`src/rtl/adder_pkg.sv`:
```
// Shared sizing defaults and helpers for the segmented pipelined adder.
// Both the top level and the segment cell import this package.
package adder_pkg;

  localparam int DEFAULT_WIDTH = 16;
  localparam int DEFAULT_SEG   = 4;

  function automatic int calc_stages(input int width, input int seg);
    return (seg > 0) ? (width / seg) : 0;
  endfunction

  // A split is usable only if every stage gets a full segment.
  function automatic bit legal_split(input int width, input int seg);
    return (seg > 0) && (width > 0) && ((width % seg) == 0) && ((width / seg) >= 1);
  endfunction

endpackage

```
`src/rtl/adder_segment.sv`:
```
// SEG-bit ripple-carry slice; also reports the carry into its top bit so the
// final slice can derive signed overflow.
module adder_segment
  import adder_pkg::*;
#(
  parameter int SEG = DEFAULT_SEG
) (
  input  logic [SEG-1:0] a,
  input  logic [SEG-1:0] b,
  input  logic           cin,
  output logic [SEG-1:0] sum,
  output logic           cout,
  output logic           c_msb_in
);

  logic carry;

  always_comb begin
    carry    = cin;
    sum      = '0;
    c_msb_in = 1'b0;
    for (int i = 0; i < SEG; i++) begin
      if (i == SEG - 1) begin
        c_msb_in = carry;
      end
      sum[i] = a[i] ^ b[i] ^ carry;
      carry  = (a[i] & b[i]) | (carry & (a[i] ^ b[i]));
    end
    cout = carry;
  end

endmodule

```
`src/rtl/pipelined_adder.sv`:
```
// Segmented add/subtract pipeline: one SEG-bit slice per stage, carries
// registered between stages, with a valid chain and a single global stall.
module pipelined_adder
  import adder_pkg::*;
#(
  parameter int WIDTH = DEFAULT_WIDTH,
  parameter int SEG   = DEFAULT_SEG
) (
  input  logic             Clk,
  input  logic             Reset_n,
  input  logic [WIDTH-1:0] A,
  input  logic [WIDTH-1:0] B,
  input  logic             Carry_In,
  input  logic             Sub,
  input  logic             In_Valid,
  output logic             In_Ready,
  output logic [WIDTH-1:0] Sum,
  output logic             Carry_Out,
  output logic             Overflow,
  output logic             Out_Valid,
  input  logic             Out_Ready
);

  localparam int STAGES = calc_stages(WIDTH, SEG);

  if (!legal_split(WIDTH, SEG)) begin : g_bad_split
    $error("pipelined_adder: WIDTH must be a positive integer multiple of SEG");
  end

  logic en;

  // Per-stage inputs (combinational) and registered state. Operand words are
  // carried whole; each stage only consumes its own slice of them.
  logic [WIDTH-1:0] a_in  [STAGES];
  logic [WIDTH-1:0] b_in  [STAGES];
  logic [WIDTH-1:0] s_in  [STAGES];
  logic             c_in  [STAGES];
  logic             v_in  [STAGES];

  logic [WIDTH-1:0] a_q   [STAGES];
  logic [WIDTH-1:0] b_q   [STAGES];
  logic [WIDTH-1:0] s_q   [STAGES];
  logic             c_q   [STAGES];
  logic             v_q   [STAGES];
  logic             ovf_q [STAGES];

  // The whole pipe advances together; it only stalls when the output slot is
  // occupied and the consumer is not taking it.
  assign en       = !Out_Valid || Out_Ready;
  assign In_Ready = en;

  for (genvar k = 0; k < STAGES; k++) begin : g_stage
    logic [SEG-1:0]   seg_sum;
    logic             seg_cout;
    logic             seg_cmsb;
    logic [WIDTH-1:0] s_nxt;

    if (k == 0) begin : g_head
      // Subtraction is A + ~B + 1, so the external carry is overridden.
      assign a_in[k] = A;
      assign b_in[k] = Sub ? ~B : B;
      assign c_in[k] = Sub | Carry_In;
      assign v_in[k] = In_Valid;
      assign s_in[k] = '0;
    end else begin : g_body
      assign a_in[k] = a_q[k-1];
      assign b_in[k] = b_q[k-1];
      assign c_in[k] = c_q[k-1];
      assign v_in[k] = v_q[k-1];
      assign s_in[k] = s_q[k-1];
    end

    adder_segment #(
      .SEG (SEG)
    ) u_seg (
      .a        (a_in[k][k*SEG +: SEG]),
      .b        (b_in[k][k*SEG +: SEG]),
      .cin      (c_in[k]),
      .sum      (seg_sum),
      .cout     (seg_cout),
      .c_msb_in (seg_cmsb)
    );

    always_comb begin
      s_nxt                = s_in[k];
      s_nxt[k*SEG +: SEG]  = seg_sum;
    end

    always_ff @(posedge Clk or negedge Reset_n) begin
      if (!Reset_n) begin
        v_q[k]   <= 1'b0;
        a_q[k]   <= '0;
        b_q[k]   <= '0;
        s_q[k]   <= '0;
        c_q[k]   <= 1'b0;
        ovf_q[k] <= 1'b0;
      end else if (en) begin
        v_q[k]   <= v_in[k];
        a_q[k]   <= a_in[k];
        b_q[k]   <= b_in[k];
        s_q[k]   <= s_nxt;
        c_q[k]   <= seg_cout;
        ovf_q[k] <= seg_cmsb ^ seg_cout;
      end
    end
  end

  // Only the final slice's overflow is meaningful; it sees the true top bit.
  assign Sum       = s_q[STAGES-1];
  assign Carry_Out = c_q[STAGES-1];
  assign Overflow  = ovf_q[STAGES-1];
  assign Out_Valid = v_q[STAGES-1];

endmodule

```
`config.mk`:
```
export PLATFORM = asap7
export DESIGN_NAME = pipelined_adder
export DESIGN_NICKNAME = d
export VERILOG_FILES = /design/src/rtl/adder_pkg.sv /design/src/rtl/adder_segment.sv /design/src/rtl/pipelined_adder.sv
export SDC_FILE = /design/constraint.sdc
export NUM_CORES = 1
export LEC_CHECK = 0
export ABC_AREA = 1
export BUFFER_PORTS_ARGS = -buffer_cell BUFx2_ASAP7_75t_R
export CAP_MARGIN = 20
export CORE_MARGIN = 0.5
export CORE_UTILIZATION = 61
export CORNER = WC
export CTS_BUF_LIST = BUFx8_ASAP7_75t_R
export CTS_CLUSTER_SIZE = 8
export DETAILED_ROUTE_END_ITERATION = 10
export PLACE_DENSITY = 0.84
export SYNTH_ARGS = -nofsm -noshare
export SYNTH_HDL_FRONTEND = slang
export SYNTH_SLANG_ARGS = --single-unit
```
`constraint.sdc`:
```
# times in ps, capacitances in fF
create_clock -name Clk -period 735 [get_ports Clk]
set_input_delay 110.25 -clock Clk [delete_from_list [all_inputs] [get_ports Clk]]
set_output_delay 110.25 -clock Clk [all_outputs]
set_load 1 [all_outputs]
```
==> results of run 1 <==
## where the power goes
part           leakage, nW   total, W  switching (W)  internal [W]
clock                 39.1  0.0000793      0.0000383     0.0000409
combinational          355   0.000220       0.000134     0.0000862
sequential             230   0.000230      0.0000304      0.000199
## worst reg2reg max path, delay by kind of cell (launching register included)
kind	cells	stage delay [ps]
fa+ha+maj	4	187
buf+inv	4	118
flops	1	84
xor+xnor	1	69
compound gates	1	18
## placed cells by master (no fill, tap or decap), drive strengths merged
cell and n:
XNOR2 14, INV 105, BUF 73, OAI21 111
DFFASRHQN 97, TIEHI 97, FA 16, OR2 1
NAND2 82, XOR2 3, NOR2 1
## through the flow
step | power (W) | hold WS [ps] | util [%]
finish | 0.0005295 | 53.65 | 71.51
detailed placement | 0.0004539 | 81.48 | 69.58
floorplan | 0.0004353 | 78.20 | -
global route | 0.0005530 | 49.59 | 71.51
CTS | 0.0005325 | 52.65 | 71.51
global placement | 0.0004500 | 80.42 | 69.58
## final cells by class
type | count | share of cell area (%)
clock buffers | 11 | 2.378
inverters | 100 | 5.459
repair buffers | 62 | 5.784
tie cells | 97 | 5.243
flip-flops and latches | 97 | 45.44
clock inverters | 5 | 0.3243
well taps | 78 | 2.811
multi-input cells | 228 | 32.56
## cells by family (layout without fill, tap and decap cells)
| family | Yosys count | after routing | share of synthesized area (%) |
|---|---|---|---|
| AOI/OAI and AO/OA | 111 | 111 | 18.14 |
| xor gates and xnor gates | 17 | 17 | 3.821 |
| adders and majority gates | 16 | 16 | 4.577 |
| buffers and inverters | 124 | 178 | 11.48 |
| DFF | 97 | 97 | 51.53 |
| other | 1 | 97 | 0.06130 |
| and+or+nand+nor | 84 | 84 | 10.38 |
## routing by layer
layer	share of wire (%)	up-vias	global-route usage, %
M3	51	203	18.61
M4	8.0	41	2.301
M1	-	1500	-
M2	38	2177	23.34
M6	0	0	0
M7	0	-	0
M5	3.3	0	2.734
## registers in the layout (all words and copies together) (netlist names)
| name | flops |
|---|---|
| Out_Valid | 1 |
| b_in | 24 |
| c_in | 3 |
| a_in | 24 |
| Carry_Out | 1 |
| g_stage.s_nxt | 24 |
| v_in | 3 |
| Sum | 16 |
| Overflow | 1 |
## how the worst max path moves through the flow
stage / end / depth (start not counted)
floorplan: g_stage[1].s_nxt[3] / 11
global placement: g_stage[1].s_nxt[3] / 10
detailed placement: g_stage[1].s_nxt[3] / 10
CTS: g_stage[1].s_nxt[3] / 10
global route: g_stage[1].s_nxt[3] / 10
finish: g_stage[1].s_nxt[3] / 10
==> impl_metrics.py, run 1 <==
metrics = {
    "cts": {
        "cts_htree_levels": 3,
        "tritoncts.num_buffers": 9,
        "post-cts-setup-buffers": 0,
        "clk_pin_slew_ps": 25,
        "clk_root_buffer_cell": "BUFx8_ASAP7_75t_R",
        "tritoncts_clock_tree": "built",
        "post_cts_resized": 0,
        "post_cts_hold_buffer_count": 0,
        "cts_max_path_buffers": 2,
        "clock-sinks": 97,
        "clkLatencyLatePin_ps": 76,
    },
    "synthesis": {
        "synth_top_cells_by_count": "OAI21x1_ASAP7_75t_R (111), INVx1_ASAP7_75t_R (99), DFFASRHQNx1_ASAP7_75t_R (97)",
        "flip_flop_and_latch_count_after_synthesis": 97,
        "synth_area_per_cell_um2": 0.1586,
        "synth.yosys.warnings": 1,
        "netlist.top_cell.by_area": "DFFASRHQNx1_ASAP7_75t_R",
        "synthCells": 450,
        "most_common_cell_in_the_netlist": "OAI21x1_ASAP7_75t_R",
        "synth.top_cell.area_share_pct": 51.53,
        "async_reset_ff_share_pct": 100.0,
        "synth.top_cells.by_area": "DFFASRHQNx1_ASAP7_75t_R (52%), OAI21x1_ASAP7_75t_R (18%), NAND2x1_ASAP7_75t_R (10%), INVx1_ASAP7_75t_R (6.1%), FAx1_ASAP7_75t_R (4.6%)",
        "synth_flop_type": "DFFASRHQNx1_ASAP7_75t_R",
        "synth.yosys.seq_area_share_pct": 51.53,
        "synth_cell_type_count": 16,
        "netlist_area_um2": 71.36,
    },
    "setup_path": {
        "timing.reg2reg.setup_slack_ps": 223,
        "critPathCaptureType": "flip-flop",
        "rr_endpoint": "Overflow",
        "critical_path.n_buffers_inverters": 3,
        "cp_common_cell": "FAx1_ASAP7_75t_R",
        "regToRegStartpoint": "b_in[12]",
        "rr_worst_depth": 10,
        "critPathRequiredTime_ps": 776,
        "startpoint": "Sub",
        "critical_path.cell_chain": "BUFx2 -> XOR2x2 -> FAx1 -> INVx1 -> FAx1 -> INVx1 -> FAx1 -> FAx1 -> OAI21x1 -> OAI21x1",
        "worstPathMaxFanout": 17,
        "max_stage_delay_ps": 93,
        "worst-setup-path-type": "in2reg",
        "cp-start-kind": "primary input",
        "crit_family": "adder cells",
        "crit_slowest_cell": "FAx1_ASAP7_75t_R",
        "arrival_ps": 579,
    },
    "hold_path": {
        "worstHoldPathType": "in2reg",
        "hold_path.startpoint": "In_Valid",
        "hold_path_depth": 3,
        "hold_end": "v_in[2]",
    },
    "detailed_routing": {
        "count_of_unresolved_drc_violations_after_routing": 0,
        "m4WireLength_um": 76,
        "wl_m3_um": 481,
        "vias": 3921,
        "drt_iter0_drc": 108,
        "drt_wl_total_um": 948,
        "firstDrtPassIters": 2,
        "viasPerCell": 5.783,
        "final_antenna_net_count": 0,
        "wl_m2_um": 359,
        "wl_per_cell_um": 1.398,
    },
    "cells_and_area": {
        "num_antenna_cells": 0,
        "nFillCells": 577,
        "synthToLayoutAreaGrowth_pct": 13.40,
        "drive_gt1_share_pct": 16.00,
        "area_used_by_multi_input_combinational_logic_um2": 26.35,
        "final-instance-count-excl-fill": 678,
        "post-route-cell-area_um2": 80.92,
        "final_nets": 649,
        "regArea_um2": 36.77,
    },
    "sta": {
        "max_fclk_mhz": 1860,
        "setup_viol": 0,
        "period_needed_ps": 537.7,
        "tightestPinTransition_ps": 241.6,
        "finalClockSkew_ps": 4.690,
        "rsz0062_at_grt": "false",
        "worst_slack_ps": 197.3,
        "totalNegativeSetupSlack_ps": 0,
        "number_of_hold_slack_violations_in_the_final_timing_report": 0,
        "finalMaxSlewViolations": 0,
        "worst_slew_margin_rel_pct": 24.51,
        "final.period_utilization_pct": 73.16,
    },
    "floorplanning": {
        "placeableCoreArea_um2": 113.2,
        "placement_rows": 39,
        "die_x_um": 11.82,
        "initial_utilization_pct": 63.06,
        "chipHeight_um": 11.82,
        "io-pin-count": 58,
        "die_ar_um2": 139.6,
    },
    "global_route": {
        "grt_pass1_vias": 3917,
        "grtUsageTotal_pct": 9.433,
        "grt_first_pass_wirelength_um": 1731,
        "grt.overflow.total": 0,
        "grt_start_max_net_pins": 81,
    },
    "place": {
        "dp_hpwl_um": 688.9,
        "post_place_setup_slack_ps": 110.1,
        "finalWeightedCongestion": 0.5208,
        "port_buffers": 57,
        "place.detailed.instances": 662,
        "placed_cell_area_um2": 78.73,
    },
    "power_and_ir_drop": {
        "p_per_area_nw_per_um2": 6544,
        "power_leakage_nw": 624.5,
        "vdd_drop_max_mv": 3.639,
    },
    "status": {
        "status": "finished, final reports clean",
    },
    "flow_run": {
        "max-cap-violations": 0,
    },
}
No activity file was read; power rests on OpenSTA's default activity.
==> inputs of run 2 (changes only) <==
--- a/config.mk
+++ b/config.mk
@@ -9,12 +9,12 @@
 export BUFFER_PORTS_ARGS = -buffer_cell BUFx2_ASAP7_75t_R
 export CAP_MARGIN = 20
 export CORE_MARGIN = 0.5
-export CORE_UTILIZATION = 61
+export CORE_UTILIZATION = 55
 export CORNER = WC
 export CTS_BUF_LIST = BUFx8_ASAP7_75t_R
 export CTS_CLUSTER_SIZE = 8
 export DETAILED_ROUTE_END_ITERATION = 10
-export PLACE_DENSITY = 0.84
+export PLACE_DENSITY = 0.8
 export SYNTH_ARGS = -nofsm -noshare
 export SYNTH_HDL_FRONTEND = slang
 export SYNTH_SLANG_ARGS = --single-unit
==> constraint.sdc (replaced) <==
# times in ps, capacitances in fF
create_clock -name Clk -period 490 [get_ports Clk]
set_input_delay 73.5 -clock Clk [delete_from_list [all_inputs] [get_ports Clk]]
set_output_delay 73.5 -clock Clk [all_outputs]
set_load 1 [all_outputs]
==> run 2 against run 1 <==
Sequential share of layout area down 0.81 points. Register-to-register slack worse by 220 ps. Die area up 10%. Global-route usage down 0.53 points. Setup slack worse by 190 ps. Critical path depth unchanged. Combinational power up 56%. Worst hold slack worse by 39 ps. Critical endpoint is now Overflow.
==> impl_metrics.py, run 2 (same netlist as run 1, synthesis figures left out) <==
metrics = {
    "sta": {
        "worst_slew_margin_rel_pct": 43.39,
        "number_of_hold_slack_violations_in_the_final_timing_report": 0,
        "period_needed_ps": 483.4,
        "max_fclk_mhz": 2069,
        "tightestPinTransition_ps": 181.2,
        "rsz0062_at_grt": "true",
        "finalClockSkew_ps": 5.260,
        "finalMaxSlewViolations": 0,
        "setup_viol": 0,
        "worst_slack_ps": 6.577,
        "totalNegativeSetupSlack_ps": 0,
        "final.period_utilization_pct": 98.66,
    },
    "place": {
        "dp_hpwl_um": 724.3,
        "port_buffers": 57,
        "post_place_setup_slack_ps": -15.12,
        "finalWeightedCongestion": 0.5072,
    },
    "setup_path": {
        "arrival_ps": 529,
        "crit_slowest_cell": "DFFASRHQNx1_ASAP7_75t_R",
        "critPathRequiredTime_ps": 535,
        "cp_common_cell": "FAx1_ASAP7_75t_R",
        "critPathCaptureType": "flip-flop",
        "worst-setup-path-type": "reg2reg",
        "max_stage_delay_ps": 88,
        "critical_path.cell_chain": "INVx2 -> FAx1 -> INVx1 -> FAx1 -> INVx1 -> FAx1 -> INVx1 -> FAx1 -> XNOR2x2 -> OAI21x1",
        "cp-start-kind": "flip-flop",
        "worstPathMaxFanout": 2,
    },
    "cells_and_area": {
        "layout.cells.most_common": "OAI21x1_ASAP7_75t_R",
        "final_nets": 665,
        "num_antenna_cells": 0,
        "drive_gt1_share_pct": 18.37,
        "synthToLayoutAreaGrowth_pct": 15.47,
        "nFillCells": 650,
        "final_cell_mix": "OAI21x1_ASAP7_75t_R (111), INVx1_ASAP7_75t_R (98), DFFASRHQNx1_ASAP7_75t_R (97), TIEHIx1_ASAP7_75t_R (97), NAND2x1_ASAP7_75t_R (82)",
        "regArea_um2": 36.77,
        "area_used_by_multi_input_combinational_logic_um2": 26.43,
    },
    "power_and_ir_drop": {
        "p_per_area_nw_per_um2": 9744,
        "power_leakage_nw": 648.9,
        "vdd_drop_max_mv": 3.762,
    },
    "cts": {
        "clkLatencyLatePin_ps": 78,
        "tritoncts.num_buffers": 9,
        "post_cts_hold_buffer_count": 0,
        "cts_max_path_buffers": 2,
        "cts_htree_levels": 3,
        "clock-sinks": 97,
        "tritoncts_clock_tree": "built",
        "clk_root_buffer_cell": "BUFx8_ASAP7_75t_R",
        "clk_pin_slew_ps": 27,
    },
    "floorplanning": {
        "placeableCoreArea_um2": 128.6,
        "placement_rows": 42,
        "die_ar_um2": 153.5,
        "io-pin-count": 58,
        "initial_utilization_pct": 55.49,
        "die_x_um": 12.39,
        "chipHeight_um": 12.39,
    },
    "detailed_routing": {
        "firstDrtPassIters": 2,
        "drt_wl_total_um": 998,
        "viasPerCell": 5.685,
        "count_of_unresolved_drc_violations_after_routing": 0,
        "drt_iter0_drc": 100,
        "final_antenna_net_count": 0,
        "wl_per_cell_um": 1.428,
        "vias": 3974,
    },
    "global_route": {
        "grt.overflow.total": 0,
        "grt_first_pass_wirelength_um": 1741,
        "grt_pass1_vias": 3888,
        "grt_start_max_net_pins": 49,
        "grtUsageTotal_pct": 8.900,
    },
    "flow_run": {
        "max-cap-violations": 0,
    },
    "hold_path": {
        "worstHoldPathType": "in2reg",
    },
    "status": {
        "status": "finished, final reports clean",
    },
}
## run 2: critical path, delay by kind of cell, from the launching register on
family | cells | cell delay [ps]
adder cells (fa/ha/maj) | 4 | 165
buffers and inverters | 4 | 112
flip-flops | 1 | 88
XOR/XNOR | 1 | 66
AO/OA/AOI/OAI | 1 | 18
## run 2: worst paths after layout
check / slack, ps / startpoint / depth (start not counted) / end
worst max-delay path: 7 / b_in[12] / 10 / Overflow
worst min-delay path: 15 / A[10] / 3 / a_in[42]
worst max register to register: 7 / b_in[12] / 10 / Overflow
worst min register to register: 77 / a_in[29] / 1 / a_in[13]
max in group asynchronous: 317 / Reset_n / 2 / b_in[13]
min in group asynchronous: 28 / Reset_n / 1 / Sum[11]
## run 2: report_power, final
part / internal, W / total [W] / leakage (nW) / switching, W
logic: 0.000136 / 0.000343 / 382 / 0.000207
clock network: 0.0000564 / 0.000115 / 36.5 / 0.0000582
registers: 0.000299 / 0.000345 / 230 / 0.0000464
## run 2: final cells by class
| cell class | count | share of cell area (%) |
|---|---|---|
| Sequential cell | 97 | 44.63 |
| Multi-Input combinational cell | 229 | 32.08 |
| Timing Repair Buffer | 77 | 7.273 |
| Inverter | 100 | 5.415 |
| Tie cell | 97 | 5.150 |
| Tap cell | 84 | 2.973 |
| Clock buffer | 10 | 2.124 |
| Clock inverter | 5 | 0.3539 |
## run 2: per-layer routing
| metal | vias to the layer above | global-route usage (%) | wire length, um |
|---|---|---|---|
| M3 | 186 | 17.85 | 539 |
| M2 | 2208 | 20.69 | 360 |
| M6 | 0 | 0 | 0 |
| M5 | 0 | 3.052 | 29 |
| M7 | - | 0 | 0 |
| M4 | 48 | 2.530 | 69 |
| M1 | 1532 | - | - |
## run 2: repair_timing
item / in CTS / in global routing
setup buffers: 0 / 2
setup endpoints to repair: 0 / 2
resized for setup: 0 / 3
## run 2: per-stage QoR
stage	instances	util, %	total power [W]	hold slack [ps]	cell area, um2
2_1_floorplan	546	-	0.0006533	45.25	75.92
3_3_place_gp	681	62.27	0.0006828	79.62	80.07
3_5_place_dp	681	62.27	0.0006902	81.23	80.07
4_1_cts	696	63.85	0.0008040	13.86	82.11
5_1_grt	699	64.07	0.0008382	12.57	82.39
6_report	699	64.07	0.0008028	15.15	82.39
==> inputs of run 3 (changes only) <==
--- a/config.mk
+++ b/config.mk
@@ -9,12 +9,12 @@
 export BUFFER_PORTS_ARGS = -buffer_cell BUFx2_ASAP7_75t_R
 export CAP_MARGIN = 20
 export CORE_MARGIN = 0.5
-export CORE_UTILIZATION = 55
+export CORE_UTILIZATION = 54
 export CORNER = WC
-export CTS_BUF_LIST = BUFx8_ASAP7_75t_R
+export CTS_BUF_LIST = BUFx16f_ASAP7_75t_R
 export CTS_CLUSTER_SIZE = 8
 export DETAILED_ROUTE_END_ITERATION = 10
-export PLACE_DENSITY = 0.8
+export PLACE_DENSITY = 0.79
 export SYNTH_ARGS = -nofsm -noshare
 export SYNTH_HDL_FRONTEND = slang
 export SYNTH_SLANG_ARGS = --single-unit
==> run 3 against run 2 <==
Power grew 8.1%. Global-route usage shrank 0.21 points. Worst hold slack better by 10 ps. Setup slack got worse by 6.4 ps. Wire length down 0.90%. Critical path type unchanged. Largest power group unchanged.
==> impl_metrics.py, run 3 (same netlist as run 1, synthesis figures left out) <==
metrics = {
    "status": {
        "status": "finished, final reports clean",
    },
    "power_and_ir_drop": {
        "totalPowerFinal_w": 0.0008676,
        "power.clock.fraction_pct": 21.4,
        "power.share.combinational_pct": 38.9,
        "vdd_drop_max_mv": 4.109,
        "p_int_w": 0.0005379,
        "p_per_area_nw_per_um2": 10350,
        "switching_power_total_w": 0.0003290,
        "seqPwrFrac_pct": 39.8,
        "p_sw_share_pct": 37.92,
        "power_leakage_nw": 678.6,
    },
    "floorplanning": {
        "placeableCoreArea_um2": 129.8,
        "die_x_um": 12.50,
        "placement_rows": 42,
        "initial_utilization_pct": 54.96,
        "die_ar_um2": 156.1,
        "io-pin-count": 58,
        "chipHeight_um": 12.50,
    },
    "detailed_routing": {
        "wl_per_cell_um": 1.427,
        "count_of_unresolved_drc_violations_after_routing": 0,
        "vias": 3973,
        "final_antenna_net_count": 0,
        "viasPerCell": 5.733,
        "drt_wl_total_um": 989,
        "firstDrtPassIters": 4,
        "drt_iter0_drc": 103,
    },
    "cts": {
        "clk_pin_slew_ps": 19,
        "clk_root_buffer_cell": "BUFx16f_ASAP7_75t_R",
        "clock-sinks": 97,
        "tritoncts.num_buffers": 9,
        "cts_max_path_buffers": 2,
        "cts_htree_levels": 3,
        "tritoncts_clock_tree": "built",
        "clkLatencyLatePin_ps": 70,
        "post_cts_hold_buffer_count": 0,
    },
    "place": {
        "placed_cell_area_um2": 79.75,
        "finalWeightedCongestion": 0.5237,
        "dp_hpwl_um": 708,
        "port_buffers": 57,
    },
    "cells_and_area": {
        "drive_gt1_share_pct": 17.73,
        "synthToLayoutAreaGrowth_pct": 17.49,
        "num_antenna_cells": 0,
        "final_cell_mix": "OAI21x1_ASAP7_75t_R (111), INVx1_ASAP7_75t_R (98), DFFASRHQNx1_ASAP7_75t_R (97), TIEHIx1_ASAP7_75t_R (97), NAND2x1_ASAP7_75t_R (82)",
        "post-route-cell-area_um2": 83.84,
        "layout.cells.most_common": "OAI21x1_ASAP7_75t_R",
        "final_nets": 658,
    },
    "setup_path": {
        "cp-start-kind": "flip-flop",
        "critical_path_depth": 10,
        "worstPathMaxFanout": 2,
        "critical_path.n_buffers_inverters": 4,
        "rr_worst_depth": 10,
        "crit_slowest_cell": "DFFASRHQNx1_ASAP7_75t_R",
        "arrival_ps": 521,
        "critPathRequiredTime_ps": 521,
        "critical_path.cell_chain": "INVx2 -> FAx1 -> INVx1 -> FAx1 -> INVx1 -> FAx1 -> INVx1 -> FAx1 -> XNOR2x2 -> OAI21x1",
        "worst-setup-path-type": "reg2reg",
        "max_stage_delay_ps": 85,
        "crit_family": "adder cells",
        "cp_common_cell": "FAx1_ASAP7_75t_R",
        "critPathCaptureType": "flip-flop",
    },
    "global_route": {
        "grt.overflow.total": 0,
        "grt_first_pass_wirelength_um": 1715,
        "grtUsageTotal_pct": 8.694,
        "grt_start_max_net_pins": 54,
        "grt_pass1_vias": 3903,
    },
    "sta": {
        "tightestPinTransition_ps": 194.0,
        "finalHoldWorstSlack_ps": 25.38,
        "finalMaxSlewViolations": 0,
        "setup_viol": 0,
        "finalClockSkew_ps": 9.423,
        "period_needed_ps": 489.8,
        "number_of_hold_slack_violations_in_the_final_timing_report": 0,
        "max_fclk_mhz": 2042,
        "final.period_utilization_pct": 99.96,
        "worst_slew_margin_rel_pct": 39.38,
        "rsz0062_at_grt": "true",
    },
    "hold_path": {
        "worstHoldPathType": "in2reg",
        "hold_path_depth": 3,
    },
    "flow_run": {
        "max-cap-violations": 0,
    },
}
[run 3: cell types whose count changed in the layout (fill, tap and decap cells not counted), moves of 2 or more]
cell / delta
BUFx3_ASAP7_75t_R: -2
INVx2_ASAP7_75t_R: -4
INVx5_ASAP7_75t_R: +3
BUFx16f_ASAP7_75t_R: +9
BUFx8_ASAP7_75t_R: -10
BUFx2_ASAP7_75t_R: -4
[run 3: metal layers]
layer  share of wire (%)  up-vias  global-route usage [%]  wire length (um)
M5                   2.5        0                   2.483                25
M2                    38     2230                   20.59               371
M7                     0        -                       0                 0
M4                   7.6       39                   2.334                75
M3                    52      185                   17.50               517
M6                     0        0                       0                 0
M1                     -     1519                       -                 -
[run 3: tightest hold or removal path, stage by stage]
cell	delay [ps]
BUFx2_ASAP7_75t_R	24
OAI21x1_ASAP7_75t_R	11
OAI21x1_ASAP7_75t_R	10
[run 3: what timing repair did]
item	CTS	global route
endpoints found under the setup margin	1	1
setup buffers	0	0
resized for setup	1	0
gates cloned	0	0
[run 3: final cells by class]
class,instances,area (um2)
clock buffer,9,2.887
clock inverter,7,1.181
fill,629,45.99
inverter,100,4.432
multi-input combinational,228,26.35
sequential,97,36.77
tap,84,2.449
tie,97,4.243
timing repair buffer,71,5.526
[run 3: power groups by stage]
stage / combinational (W) / clock [W] / sequential, W
after floorplan: 0.000311 / 0 / 0.000342
after global placement: 0.000331 / 0 / 0.000347
after detailed placement: 0.000337 / 0 / 0.000348
after CTS: 0.000341 / 0.000187 / 0.000346
after global routing: 0.000359 / 0.000193 / 0.000350
final: 0.000337 / 0.000185 / 0.000345
[run 3: per-stage QoR]
stage	utilization, %	std cells	setup slack, ps	TNS, ps
finish	64.58	693	0.1939	0
global route	64.58	693	-20.39	-20.39
CTS	64.58	693	-3.662	-3.662
detailed placement	61.43	677	-21.67	-21.67
global placement	61.43	677	-9.802	-9.802
floorplan	-	546	-14.37	-14.37
[run 3: path summary, 6_finish.rpt]
| kind | startpoint | to | slack, ps |
|---|---|---|---|
| max in group asynchronous | Reset_n | g_stage[3].s_nxt[8] | 298 |
| max reg2reg | b_in[12] | Overflow | 0.2 |
| max | b_in[12] | Overflow | 0.2 |
| min reg2reg | g_stage[2].s_nxt[4] | g_stage[3].s_nxt[4] | 76 |
| min | In_Valid | v_in[2] | 25 |
| min in group asynchronous | Reset_n | Sum[1] | 40 |
